`config.mk`:
```
export PLATFORM = ihp-sg13g2
export DESIGN_NAME = ws2812_master
export DESIGN_NICKNAME = d
export VERILOG_FILES = /design/src/rtl/ws2812_pkg.sv /design/src/rtl/ws2812_bit_encoder.sv /design/src/rtl/ws2812_master.sv
export SDC_FILE = /design/constraint.sdc
export NUM_CORES = 1
export LEC_CHECK = 0
export BUFFER_PORTS_ARGS = -buffer_cell sg13g2_buf_2
export CORE_MARGIN = 35
export CORE_UTILIZATION = 55
export CTS_BUF_LIST = sg13g2_buf_8
export DETAILED_ROUTE_END_ITERATION = 8
export PLACE_DENSITY = 0.83
export SLEW_MARGIN = 5
export SYNTH_ARGS = -nofsm -noshare
export SYNTH_HDL_FRONTEND = slang
export SYNTH_HIERARCHICAL = 1
export SYNTH_SLANG_ARGS = --single-unit
```
`constraint.sdc`:
```
create_clock -name CLK_40 -period 4.8 [get_ports CLK_40]
set_clock_uncertainty 0.2 [all_clocks]
set_input_delay 0.72 -clock CLK_40 [delete_from_list [all_inputs] [get_ports CLK_40]]
set_output_delay 0.72 -clock CLK_40 [all_outputs]
set_load 0.05 [all_outputs]
```
`src/rtl/ws2812_pkg.sv`:
```
`timescale 1ns/1ps
// ws2812_pkg: WS2812 line timing in CLK_40 cycles and FSM state encoding,
// shared by the transmit master and the pixel-receive side.
package ws2812_pkg;

  localparam int T0H           = 16;    // '0' high time, 400 ns
  localparam int T1H           = 32;    // '1' high time, 800 ns
  localparam int BIT           = 50;    // full bit period, 1.25 us
  localparam int RESET         = 2400;  // latch low time, 60 us
  localparam int LED_COUNT_DEF = 1152;

  typedef logic [1:0] state_t;

  localparam state_t IDLE  = 2'd0;
  localparam state_t HIGH  = 2'd1;
  localparam state_t LOW   = 2'd2;
  localparam state_t LATCH = 2'd3;

  function automatic int high_cycles(input logic bit_val, input int t0h, input int t1h);
    return bit_val ? t1h : t0h;
  endfunction

endpackage

```
`src/rtl/ws2812_bit_encoder.sv`:
```
`timescale 1ns/1ps
// ws2812_bit_encoder: byte shifter, bit index and phase down-counter; drives the
// registered DOUT from the FSM's next state so the pulse edges line up with state changes.
module ws2812_bit_encoder
  import ws2812_pkg::*;
#(
  parameter int T0H_CYCLES   = T0H,
  parameter int T1H_CYCLES   = T1H,
  parameter int BIT_CYCLES   = BIT,
  parameter int RESET_CYCLES = RESET
) (
  input  logic       CLK_40,
  input  logic       reset_n,
  input  state_t     state,
  input  state_t     state_next,
  input  logic       load,
  input  logic [7:0] load_byte,
  output logic       phase_done,
  output logic       byte_last,
  output logic       DOUT
);

  localparam int CW = $clog2(RESET_CYCLES + 1);

  logic [CW-1:0] cnt_reg, cnt_next;
  logic [7:0]    shift_reg, shift_next;
  logic [2:0]    idx_reg, idx_next;
  logic          dout_reg;

  // Counter loads hold (phase length - 1) so the phase ends on the cycle it reads zero.
  function automatic logic [CW-1:0] high_load(input logic b);
    return CW'(high_cycles(b, T0H_CYCLES, T1H_CYCLES) - 1);
  endfunction

  function automatic logic [CW-1:0] low_load(input logic b);
    return CW'(BIT_CYCLES - high_cycles(b, T0H_CYCLES, T1H_CYCLES) - 1);
  endfunction

  always_comb begin
    cnt_next   = cnt_reg;
    shift_next = shift_reg;
    idx_next   = idx_reg;
    if (load) begin
      shift_next = load_byte;
      idx_next   = 3'd0;
      cnt_next   = high_load(load_byte[7]);
    end else if (state_next == LATCH && state != LATCH) begin
      cnt_next = CW'(RESET_CYCLES - 1);
    end else if (state == HIGH && state_next == LOW) begin
      cnt_next = low_load(shift_reg[7]);
    end else if (state == LOW && state_next == HIGH) begin
      shift_next = {shift_reg[6:0], 1'b0};
      idx_next   = idx_reg + 3'd1;
      cnt_next   = high_load(shift_reg[6]);
    end else if (cnt_reg != '0) begin
      cnt_next = cnt_reg - 1'b1;
    end
  end

  always_ff @(posedge CLK_40 or negedge reset_n) begin
    if (!reset_n) begin
      cnt_reg   <= '0;
      shift_reg <= '0;
      idx_reg   <= '0;
      dout_reg  <= 1'b0;
    end else begin
      cnt_reg   <= cnt_next;
      shift_reg <= shift_next;
      idx_reg   <= idx_next;
      dout_reg  <= (state_next == HIGH);
    end
  end

  assign phase_done = (cnt_reg == '0);
  assign byte_last  = (idx_reg == 3'd7);
  assign DOUT       = dout_reg;

endmodule

```
`src/rtl/ws2812_master.sv`:
```
`timescale 1ns/1ps
// ws2812_master: valid/ready byte stream to WS2812 serial pulses, with chain latch on frame_end.
// Define WS2812_TX_AUTOLATCH_EN to also latch automatically after LED_COUNT*3 accepted bytes.
module ws2812_master
  import ws2812_pkg::*;
#(
  parameter int T0H_CYCLES   = T0H,
  parameter int T1H_CYCLES   = T1H,
  parameter int BIT_CYCLES   = BIT,
  parameter int RESET_CYCLES = RESET,
  parameter int LED_COUNT    = LED_COUNT_DEF
) (
  input  logic       CLK_40,
  input  logic       reset_n,
  input  logic [7:0] tx_data,
  input  logic       tx_valid,
  output logic       tx_ready,
  input  logic       frame_end,
  output logic       busy,
  output logic       frame_done,
  output logic       DOUT
);

  state_t state_reg, state_next;
  logic   ready_en_reg;
  logic   pending_reg, pending_next;
  logic   phase_done, byte_last, byte_final;
  logic   accept, auto_set;

  if (BIT_CYCLES <= T1H_CYCLES || T0H_CYCLES < 1 || RESET_CYCLES < BIT_CYCLES || LED_COUNT < 1)
  begin : g_bad_params
    $error("ws2812_master: illegal timing or LED_COUNT parameters");
  end

  ws2812_bit_encoder #(
    .T0H_CYCLES  (T0H_CYCLES),
    .T1H_CYCLES  (T1H_CYCLES),
    .BIT_CYCLES  (BIT_CYCLES),
    .RESET_CYCLES(RESET_CYCLES)
  ) u_enc (
    .CLK_40    (CLK_40),
    .reset_n   (reset_n),
    .state     (state_reg),
    .state_next(state_next),
    .load      (accept),
    .load_byte (tx_data),
    .phase_done(phase_done),
    .byte_last (byte_last),
    .DOUT      (DOUT)
  );

  assign byte_final = (state_reg == LOW) && phase_done && byte_last;

  // A frame_end in the same cycle always beats a byte offer, so the latch is never delayed.
  assign tx_ready = ready_en_reg && !pending_reg && !frame_end &&
                    ((state_reg == IDLE) || byte_final);
  assign accept   = tx_valid && tx_ready;

  always_comb begin
    state_next = state_reg;
    case (state_reg)
      IDLE: begin
        if (frame_end)   state_next = LATCH;
        else if (accept) state_next = HIGH;
      end
      HIGH: begin
        if (phase_done) state_next = LOW;
      end
      LOW: begin
        if (phase_done) begin
          if (!byte_last)                     state_next = HIGH;
          else if (pending_reg || frame_end) state_next = LATCH;
          else if (accept)                    state_next = HIGH;
          else                                state_next = IDLE;
        end
      end
      LATCH: begin
        if (phase_done) state_next = IDLE;
      end
      default: state_next = IDLE;
    endcase
  end

  always_comb begin
    pending_next = pending_reg;
    if (state_next == LATCH)
      pending_next = 1'b0;
    else if ((frame_end || auto_set) && state_reg != LATCH)
      pending_next = 1'b1;
  end

  always_ff @(posedge CLK_40 or negedge reset_n) begin
    if (!reset_n) begin
      state_reg    <= IDLE;
      ready_en_reg <= 1'b0;
      pending_reg  <= 1'b0;
    end else begin
      state_reg    <= state_next;
      ready_en_reg <= 1'b1;
      pending_reg  <= pending_next;
    end
  end

  assign busy       = (state_reg != IDLE);
  assign frame_done = (state_reg == LATCH) && phase_done;

`ifdef WS2812_TX_AUTOLATCH_EN
  localparam int FRAME_BYTES = LED_COUNT * 3;
  localparam int BCW         = $clog2(FRAME_BYTES + 1);

  logic [BCW-1:0] byte_cnt_reg;

  always_ff @(posedge CLK_40 or negedge reset_n) begin
    if (!reset_n)
      byte_cnt_reg <= '0;
    else if (frame_done)
      byte_cnt_reg <= '0;
    else if (accept)
      byte_cnt_reg <= byte_cnt_reg + 1'b1;
  end

  // Raised on the accept that completes the frame; the latch then follows that byte.
  assign auto_set = accept && (byte_cnt_reg == BCW'(FRAME_BYTES - 1));
`else
  assign auto_set = 1'b0;
`endif

endmodule
```
* Word-level counts from Yosys, hierarchy flattened
Cells that the tools add are included.
** Word-level totals
- Register bits :: 28
- Bits of input ports :: 12
- Logic and storage cells :: 73
** Cells by class
- $add $sub $neg :: 6
- Eq/ne operators :: 10
- Mux-type cells :: 27
- Reduce and logical (&&, ||, !) cells :: 23
** Operators by type and width (count)
- two-way mux 12 bit :: 5
- subtractor 12 x 2 -> 12 bit, second input constant :: 3
- two-way mux 8 bit :: 4
- two-way mux 6 bit :: 3
- two-way mux 2 bit :: 7
- zero test 12 bit :: 1
- two-way mux 3 bit :: 4
- nonzero test 12 bit :: 1
- subtractor 12 x 1 -> 12 bit, second input constant :: 1
- subtractor 7 x 12 -> 12 bit, first input constant :: 1
- logical AND 1 bit :: 11
- == test 2 bit, second input constant :: 4
- one-hot mux 2 bit (4 select lines) :: 1
- inequality test 2 bit, second input constant :: 3
- nonzero test 2 bit :: 3
- nonzero test 5 bit :: 1
- == test 2 x 1 -> 1 bit, second input constant :: 2
- adder 3 x 1 -> 3 bit, second input constant :: 1
- == test 3 bit, second input constant :: 1
- two-way mux 1 bit :: 3
- AND reduction 3 bit :: 1
- zero test 1 bit :: 2
- zero test 2 bit :: 1
- logical OR 1 bit :: 2

* Depth between registers and ports, before layout
Gate-level depths: netlist of the first run.
- Depth after elaboration :: 17
- Mapped depth :: 13
- Depth with buffers taken out :: 11

* Hierarchy
The synthesis of the first run kept the hierarchy.
** By module, submodules not included
- ws2812_bit_encoder :: instances 1, cells an instance 130, area each 2273.4 µm², sequential area each 1175.7 µm²
- ws2812_master :: instances 1, cells an instance 29, area each 437.3 µm², sequential area each 196.0 µm²

* Worst setup path before layout of the first run
Ideal clock, no wire load.
- Path kind :: reg2out
- Start :: reg u_enc.cnt_reg[0]
- End :: out tx_ready
- Arrival time :: 1.517 ns
- Required time :: 3.880 ns
- Setup slack :: 2.363 ns
- Stages on the path, launching flop included :: 6
- Path buffers :: 0
- Path through :: dfrbpq_1 > nor4_2 > nand3_1 > nor2b_1 > a21oi_1 > nor3_1
** Between the ends
- Word-level cells in the longest chain between the ends :: 5
** Ends and longest elaborated chain
- start, declared :: line ws2812_bit_encoder.sv:25 : logic [CW-1:0] cnt_reg, cnt_next;
- start signal, assigned :: line ws2812_bit_encoder.sv:67 : cnt_reg <= cnt_next;
- zero test 12 bit :: line ws2812_bit_encoder.sv:74 : assign phase_done = (cnt_reg == '0);
- named net phase_done :: line ws2812_master.sv:27 : logic phase_done, byte_last, byte_final;
- logical AND 1 bit (2 in a row) :: line ws2812_master.sv:52 : assign byte_final = (state_reg == LOW) && phase_done && byte_last;
- logical OR 1 bit :: line ws2812_master.sv:56 : ((state_reg == IDLE) || byte_final);
- logical AND 1 bit :: line ws2812_master.sv:55 : assign tx_ready = ready_en_reg && !pending_reg && !frame_end &&
- end, declared :: line ws2812_master.sv:17 : output logic tx_ready,
The timed path passes the listed nets, and every way through them passes these cells.

* Worst setup path in the final report of the first run
- Start :: reg u_enc.cnt_reg[0]
- End :: reg u_enc.shift_reg[1]
** Between the ends
- Word-level cells in the longest chain between the ends :: 15
** Ends and longest elaborated chain
- zero test 12 bit (*) :: line ws2812_bit_encoder.sv:74
- named net phase_done :: line ws2812_master.sv:27
- logical AND 1 bit (*) (2 in a row) :: line ws2812_master.sv:52
- logical OR 1 bit (*) :: line ws2812_master.sv:56
- logical AND 1 bit (*) :: line ws2812_master.sv:55
- logical AND 1 bit (*) :: line ws2812_master.sv:57 : assign accept = tx_valid && tx_ready;
- named net accept :: line ws2812_master.sv:28 : logic accept, auto_set;
- two-way mux 1 bit :: line ws2812_master.sv:73 : else if (accept) state_next = HIGH;
- two-way mux 2 bit :: line ws2812_master.sv:72 : else if (pending_reg || frame_end) state_next = LATCH;
- two-way mux 2 bit :: line ws2812_master.sv:71 : if (!byte_last) state_next = HIGH;
- two-way mux 2 bit :: line ws2812_master.sv:70 : if (phase_done) begin
- one-hot mux 2 bit (4 select lines) (*) :: line ws2812_master.sv:61 : case (state_reg)
- named net state_next[0] :: line ws2812_master.sv:24 : state_t state_reg, state_next;
- == test 2 bit (tied with other cells) :: line ws2812_bit_encoder.sv:47 : end else if (state_next == LATCH && state != LATCH) begin
- logical AND 1 bit, on equally long branches :: line ws2812_bit_encoder.sv:47, ws2812_bit_encoder.sv:49, ws2812_bit_encoder.sv:51
- inequality test 2 bit (no source line) / nonzero test 2 bit (equally long branches)
- AND reduction 3 bit (no source line) (*)
- end signal, assigned :: line ws2812_bit_encoder.sv:68 : shift_reg <= shift_next;
- end, declared :: line ws2812_bit_encoder.sv:26 : logic [7:0] shift_reg, shift_next;
Mark *: on every way through the listed nets, which the timed path passes. The rest lies on a longest branch.
A chain may end at the register's enable or synchronous reset.

==> flow_summary.ini, run 1 <==
[status]
outcome = complete, no violations

[placement]
placed_cell_area_um2 = 2860
dpl_worst_slack_ns = 1.83
dp.final_hpwl_um = 3470
place.gp.congestion = 0.501
port_buffers = 15

[finish]
drive_gt1_frac = 0.143
fin_util = 0.661
stdcell_area_um2 = 2980
largest_reg_flops = 12
syn2layout_area_growth_pct = 9.84
nNetsFinal = 196
antenna_cells = 0

[global_route]
grt_busiest_layer = Metal2
grt_use_metal4 = 0
gr-usage-metal2 = 0.0790
use_metal3 = 0.0513
grt_pass1_vias = 1144
overflow = 0
track_usage = 0.0319
grt_max_degree = 9
grt_pass1_wl_um = 7060
antenna_found_initial = 0

[route]
vias = 1156
wl_per_cell_um = 24.8
drc = 0
wl_um = 4510
drt_iter0_markers = 82
via_per_inst = 6.35
drtPass1Iterations = 4
antenna_left = 0

[timing]
fmax_ghz = 0.335
min_period_ns = 2.99
rsz0062_at_grt = false
setup-tns-final_ns = 0
worstMarginPinSlew_ns = 0.436
drv_fanout = 0
period_share = 0.622
setup_viol = 0
hold_violations = 0
setup_slack_ns = 1.81
slew_viol_final = 0
slew_headroom = 0.826

[job]
cap_violations = 0

[synth]
synth_area_leader_cell = dfrbpq_1
yosysSeqAreaShare = 0.506
synth_top_cell_area_share = 0.506
synthTopCellsByCount = dfrbpq_1 (28), a21oi_1 (17), nor2_1 (13)
postSynthCellCount = 159
syn_nets = 171
avgSynthCellArea_um2 = 17.0
synthesis.area_um2 = 2710
synth_ff_type = dfrbpq_1
yosysUniqueCellTypes = 29
yosys_warnings = 4
ys_ff_latch = 28
synthTopCellsByArea = dfrbpq_1 (51%), mux2_1 (7.4%), a21oi_1 (5.7%), o21ai_1 (4.0%), nor2_1 (3.5%)
yosysMostFrequentCell = dfrbpq_1

[clock_tree]
cts_sinks = 28
cts_max_path_buffers = 2
cts_resized = 0
clkLatencyLatePin_ns = 0.15
cts_tree = built
cts-root-buf = buf_8
cts_hold_buf = 0
clkTransAtPathRegs_ns = 0.03
postCtsSetupBuffers = 0
cts_htree_levels = 2
numCtsBuffers = 5

[floorplanning]
core.rowCount = 17
core_um2 = 4500
die_area_um2 = 19700
initial_core_util = 0.602
n_tap_cell = 0
die_h_um = 140
ios = 16
die_width_um = 140

[critical_path]
start_kind = register
path_class = register to register
critPathCaptureType = register
crit_arrival_ns = 2.82
crit_start = u_enc/cnt_reg[0]
r2r-start = u_enc/cnt_reg[0]
path_max_fanout = 8
cp.required_ns = 4.63

[pwr]
p_switching_mw = 0.178
power.internal_mw = 0.576
clockPowerShare = 0.172
pwr_density_cell_nw_per_um2 = 253
p_leak_nw = 115
finalPower_mw = 0.754
switching_share = 0.236
combPwrFrac = 0.218
vdd_drop_max_mv = 1.82
pwr-share-seq = 0.609

[hold_path]
holdCritStartpoint = u_enc/shift_reg[0]
hold_path.class = register to register
## power by group through the flow
stage / Clock [mW] / Sequential, mW / Combinational [mW]
2_1_floorplan: 0 / 0.454 / 0.125
3_3_place_gp: 0 / 0.458 / 0.158
3_5_place_dp: 0 / 0.462 / 0.163
4_1_cts: 0.132 / 0.460 / 0.165
5_1_grt: 0.138 / 0.466 / 0.184
6_report: 0.130 / 0.459 / 0.165
## stage by stage
| stage | instances | hold WS [ns] |
|---|---|---|
| finish | 182 | 0.116 |
| CTS | 182 | 0.117 |
| global route | 182 | 0.149 |
| floorplan | 159 | 0.0779 |
| detailed placement | 177 | 0.108 |
| global placement | 177 | 0.105 |
## cells by family (layout without fill, tap and decap cells)
logic type                Yosys count  in the layout  synth area share
xor gates and xnor gates            8              8            0.0428
and+or+nand+nor                    58             58             0.201
AOI/OAI and AO/OA                  36             36             0.133
DFF                                28             28             0.506
buffers and inverters              17             40            0.0415
other                               1              1           0.00268
muxes                              11             11            0.0736
## cell usage in the layout (no fill, tap or decap), drive strengths merged
cell type  Yosys  routed
xor2           3       3
and3           3       3
dfrbpq        28      28
a21oi         19      19
or3            1       1
a221oi         2       2
nor3           2       2
tiehi          1       1
o21ai         12      12
nand2b         7       7
nor4           7       7
nand2         11      11
and2           2       2
xnor2          5       5
a22oi          1       1
or2            1       1
a21o           2       2
nand3          2       2
nor2b          8       8
buf            6      29
nor2          13      13
mux2          11      11
nand4          1       1
inv           11      11
## per-layer routing
layer   share of wire  wire (um)
Metal5              0          0
Metal4          0.023        105
Metal3           0.43       1960
Metal2           0.54       2450
## critical path, cell delays in order (launching register included)
cell and delay (ns):
dfrbpq_1 0.22, nor4_2 0.24, nand3_1 0.24, nor2b_1 0.14
a21oi_1 0.14, nor4_2 0.33, a21o_2 0.19, inv_1 0.07
nor4_1 0.34, buf_1 0.24, buf_1 0.21, mux2_1 0.21
mux2_1 0.11
## cell type report
type                            count  area [um^2]
Fill cell                         207         1530
Sequential cell                    28         1370
Multi-Input combinational cell    113         1220
Timing Repair Buffer               24          201
Clock buffer                        5          118
Inverter                           11         59.9
Tie cell                            1         7.26
## final timing paths
check,endpoint,slack [ns],cells past startpoint
setup / recovery,u_enc/shift_reg[1],1.81,12
hold / removal,u_enc/shift_reg[0],0.12,2
setup reg to reg,u_enc/shift_reg[1],1.81,12
hold reg to reg,u_enc/shift_reg[0],0.12,2
max in group asynchronous,u_enc/cnt_reg[2],3.50,2
min in group asynchronous,ready_en_reg,0.59,1
Power figures use the tool's default switching activity.
==> run 2: changes to the inputs <==
clock period = 3.08 ns   (was 4.8 ns; I/O delays follow)
==> flow_summary.ini, run 2 (synthesis gave the netlist of run 1 again) <==
[timing]
drv_fanout = 0
min_period_ns = 2.72
setup_viol = 0
slew_viol_final = 0
hold_violations = 0
period_share = 0.882
worstMarginPinSlew_ns = 0.440
whs_ns = 0.117
setup-tns-final_ns = 0
rsz0062_at_grt = false
fmax_ghz = 0.368
slew_headroom = 0.825

[hold_path]
holdCritStartpoint = u_enc/cnt_reg[11]
holdPathStages = 2
min_to = u_enc/cnt_reg[11]
hold_path.class = register to register

[pwr]
power.internal_mw = 0.899
combPwrFrac = 0.219
switching_share = 0.234
p_leak_nw = 110
p_switching_mw = 0.275
pwr_density_cell_nw_per_um2 = 391
clockPowerShare = 0.170
vdd_drop_max_mv = 4.58
pwr-share-seq = 0.611

[route]
antenna_left = 0
vias = 1201
drt_iter0_markers = 82
wl_um = 4700
dr_wl_metal4_um = 171
via_per_inst = 6.49
wl_per_cell_um = 25.4
drc = 0
wl_metal2_um = 2670
wl_metal3_um = 1850
drtPass1Iterations = 4

[floorplanning]
core_um2 = 4500
ios = 16
die_area_um2 = 19700
die_width_um = 140
die_h_um = 140
initial_core_util = 0.602
n_tap_cell = 0
core.rowCount = 17

[finish]
syn2layout_area_growth_pct = 10.6
layout_commonest_cell = dfrbpq_1
antenna_cells = 0
layout_common_cells = dfrbpq_1 (28), a21oi_1 (17), buf_2 (15)
drive_gt1_frac = 0.141
largest_reg_flops = 12
layout.cells.non_filler = 185
nNetsFinal = 199
fin_util = 0.666
fillers = 230
seqCellArea_um2 = 1370
multi_input_area_um2 = 1220

[critical_path]
cp.required_ns = 2.90
path_class = register to register
r2r-start = u_enc/cnt_reg[0]
crit_arrival_ns = 2.54
reg2reg_to = u_enc/shift_reg[2]
start_kind = register
path_max_fanout = 8
rr_worst_depth = 11
critPathCaptureType = register
r2r_setup_slack_ns = 0.36

[clock_tree]
cts_sinks = 28
cts-root-buf = buf_8
clkLatencyLatePin_ns = 0.14
cts_htree_levels = 2
cts_tree = built
postCtsSetupBuffers = 0
numCtsBuffers = 5
cts_hold_buf = 0
cts_resized = 0
clkTransAtPathRegs_ns = 0.03
cts_max_path_buffers = 2

[placement]
place.gp.congestion = 0.479
dp_cells = 180
dp.final_hpwl_um = 3620
port_buffers = 15

[global_route]
grt_pass1_wl_um = 7460
antenna_found_initial = 0
grt_max_degree = 9
grt_pass1_vias = 1166
overflow = 0
track_usage = 0.0333

[job]
cap_violations = 0

[status]
outcome = complete, no violations
==> run 2: cell count changes in the layout (fill, tap and decap cells not counted) <==
cell | previous run | this run
buf_1 | 9 | 12
==> run 2: power groups by stage <==
stage	sequential [mW]	clock (mW)	combinational [mW]
global route	0.727	0.217	0.287
global placement	0.712	0	0.241
finish	0.717	0.200	0.257
floorplan	0.707	0	0.194
detailed placement	0.721	0	0.253
CTS	0.717	0.205	0.256
==> run 2: area by class of cell <==
type                            count  area share
Inverter                           11      0.0200
Timing Repair Buffer               27      0.0744
Multi-Input combinational cell    113       0.407
Tie cell                            1     0.00242
Sequential cell                    28       0.457
Clock buffer                        5      0.0393
==> run 2: stage by stage <==
stage / total power, mW / setup slack (ns) / cell area, um^2
after floorplan: 0.901 / 0.751 / 2710
after global routing: 1.23 / 0.178 / 3000
final: 1.17 / 0.363 / 3000
after detailed placement: 0.974 / 0.428 / 2880
after global placement: 0.954 / 0.595 / 2880
after CTS: 1.18 / 0.365 / 3000
==> run 2: worst max-delay path, stage by stage (launching register included) <==
cell,delay (ns)
dfrbpq_1,0.23
nor4_2,0.23
nand3_1,0.23
nor2b_1,0.19
buf_1,0.18
nand2b_1,0.08
a21oi_1,0.08
a221oi_1,0.12
nor4_1,0.42
buf_1,0.27
mux2_1,0.22
mux2_1,0.13
==> run 2: worst max-delay path by stage <==
stage                                 from                 end  slack (ns)
after floorplan           u_enc/cnt_reg[0]    u_enc/idx_reg[1]        0.75
after global placement    u_enc/cnt_reg[0]  u_enc/shift_reg[5]        0.59
after detailed placement  u_enc/cnt_reg[0]  u_enc/shift_reg[2]        0.43
after CTS                 u_enc/cnt_reg[0]  u_enc/shift_reg[2]        0.36
after global routing      u_enc/cnt_reg[0]  u_enc/shift_reg[2]        0.18
final                     u_enc/cnt_reg[0]  u_enc/shift_reg[2]        0.36
==> run 2: metal layers <==
metal	global-route usage	part of all wire	vias to the layer above
Metal3	0.0507	0.39	31
Metal1	-	-	623
Metal4	0	0.036	0
Metal5	0	0	-
Metal2	0.0860	0.57	547
==> run 3: changes to the inputs <==
CORE_MARGIN = 20   (was 35)
==> flow_summary.ini, run 3 (synthesis gave the netlist of run 1 again) <==
[placement]
dp.final_hpwl_um = 3230
dp_cells = 180
dpl_worst_slack_ns = 0.498
placed_cell_area_um2 = 2880
port_buffers = 15
place.gp.congestion = 0.465

[floorplanning]
die_area_um2 = 12100
die_h_um = 110
die_width_um = 110
initial_core_util = 0.606
core_um2 = 4470
n_tap_cell = 0
ios = 16
core.rowCount = 17

[hold_path]
hold_path.class = register to register

[finish]
layout_commonest_cell = dfrbpq_1
antenna_cells = 0
drive_gt1_frac = 0.141
multi_input_area_um2 = 1220
largest_reg_flops = 12
layout_common_cells = dfrbpq_1 (28), a21oi_1 (17), buf_2 (15)
syn2layout_area_growth_pct = 10.6
nNetsFinal = 199
seqCellArea_um2 = 1370
layout.cells.non_filler = 185
stdcell_area_um2 = 3000
fillers = 220

[timing]
slew_viol_final = 0
rsz0062_at_grt = false
hold_violations = 0
setup_viol = 0
whs_ns = 0.106
period_share = 0.843
slew_headroom = 0.835
fmax_ghz = 0.385
min_period_ns = 2.60
drv_fanout = 0
setup_slack_ns = 0.484
worstMarginPinSlew_ns = 0.414
setup-tns-final_ns = 0

[clock_tree]
clkTransAtPathRegs_ns = 0.03
cts_sinks = 28
numCtsBuffers = 5
postCtsSetupBuffers = 0
cts_max_path_buffers = 2
cts_resized = 0
cts-root-buf = buf_8
cts_htree_levels = 2
cts_hold_buf = 0
clkLatencyLatePin_ns = 0.14
cts_tree = built

[critical_path]
path_max_fanout = 7
cp.required_ns = 2.89
critPathMaxStageDelay_ns = 0.24
path_class = register to register
start_kind = register
critPathCaptureType = register
critPathSlowestCell = nor4_2
crit_arrival_ns = 2.40
worstPathCellList = nor4_2 -> nand3_1 -> nor2b_1 -> buf_1 -> a21oi_1 -> nor4_2 -> a21o_2 -> inv_1 -> nor4_1 -> buf_1 -> mux2_1 -> a21oi_1 -> a221oi_1

[route]
drt_iter0_markers = 73
wl_per_cell_um = 22.7
antenna_left = 0
wl_metal2_um = 2470
drtPass1Iterations = 4
drc = 0
via_per_inst = 6.30
dr_wl_metal4_um = 128
wl_metal3_um = 1610
vias = 1166
wl_um = 4210

[job]
cap_violations = 0

[global_route]
grt_pass1_wl_um = 7210
grt_pass1_vias = 1172
track_usage = 0.0517
antenna_found_initial = 0
grt_max_degree = 9
overflow = 0

[pwr]
vdd_drop_max_mv = 3.87
p_leak_nw = 108
pwr_density_cell_nw_per_um2 = 391

[status]
outcome = complete, no violations
-- run 3: layout make-up --
cell class,instances,area share
inverter,11,0.0200
sequential,28,0.457
clock buffer,5,0.0393
timing repair buffer,27,0.0744
tie,1,0.00242
multi-input combinational,113,0.407
-- run 3: critical path, delay by kind of cell (launching register included) --
family,cells,cell delay (ns)
and+or+nand+nor,5,0.92
buffers and inverters,3,0.47
AOI/OAI and AO/OA,4,0.43
DFF,1,0.22
muxes,1,0.21
-- run 3: worst paths after layout --
kind / startpoint / slack, ns / depth (start not counted) / end
worst max-delay path: u_enc/cnt_reg[0] / 0.48 / 13 / u_enc/cnt_reg[4]
worst min-delay path: u_enc/shift_reg[0] / 0.11 / 2 / u_enc/shift_reg[0]
worst max register to register: u_enc/cnt_reg[0] / 0.48 / 13 / u_enc/cnt_reg[4]
worst min register to register: u_enc/shift_reg[0] / 0.11 / 2 / u_enc/shift_reg[0]
max in group asynchronous: reset_n / 2.03 / 2 / u_enc/cnt_reg[7]
min in group asynchronous: reset_n / 0.34 / 1 / u_enc/shift_reg[1]
-- run 3: routing by layer --
layer,up-vias,global-route usage,part of all wire
Metal5,-,0,0
Metal4,0,0,0.030
Metal3,31,0.0715,0.38
Metal2,518,0.145,0.59
Metal1,617,-,-
-- run 3: power by group --
group / internal [mW] / total, mW / switching [mW]
registers: 0.651 / 0.716 / 0.0644
clock network: 0.120 / 0.199 / 0.0794
logic: 0.128 / 0.258 / 0.131
-- run 3: per-stage QoR --
stage / utilization / power, mW
after floorplan: - / 0.901
after global placement: 0.644 / 0.954
after detailed placement: 0.644 / 0.973
after CTS: 0.671 / 1.18
after global routing: 0.671 / 1.23
final: 0.671 / 1.17
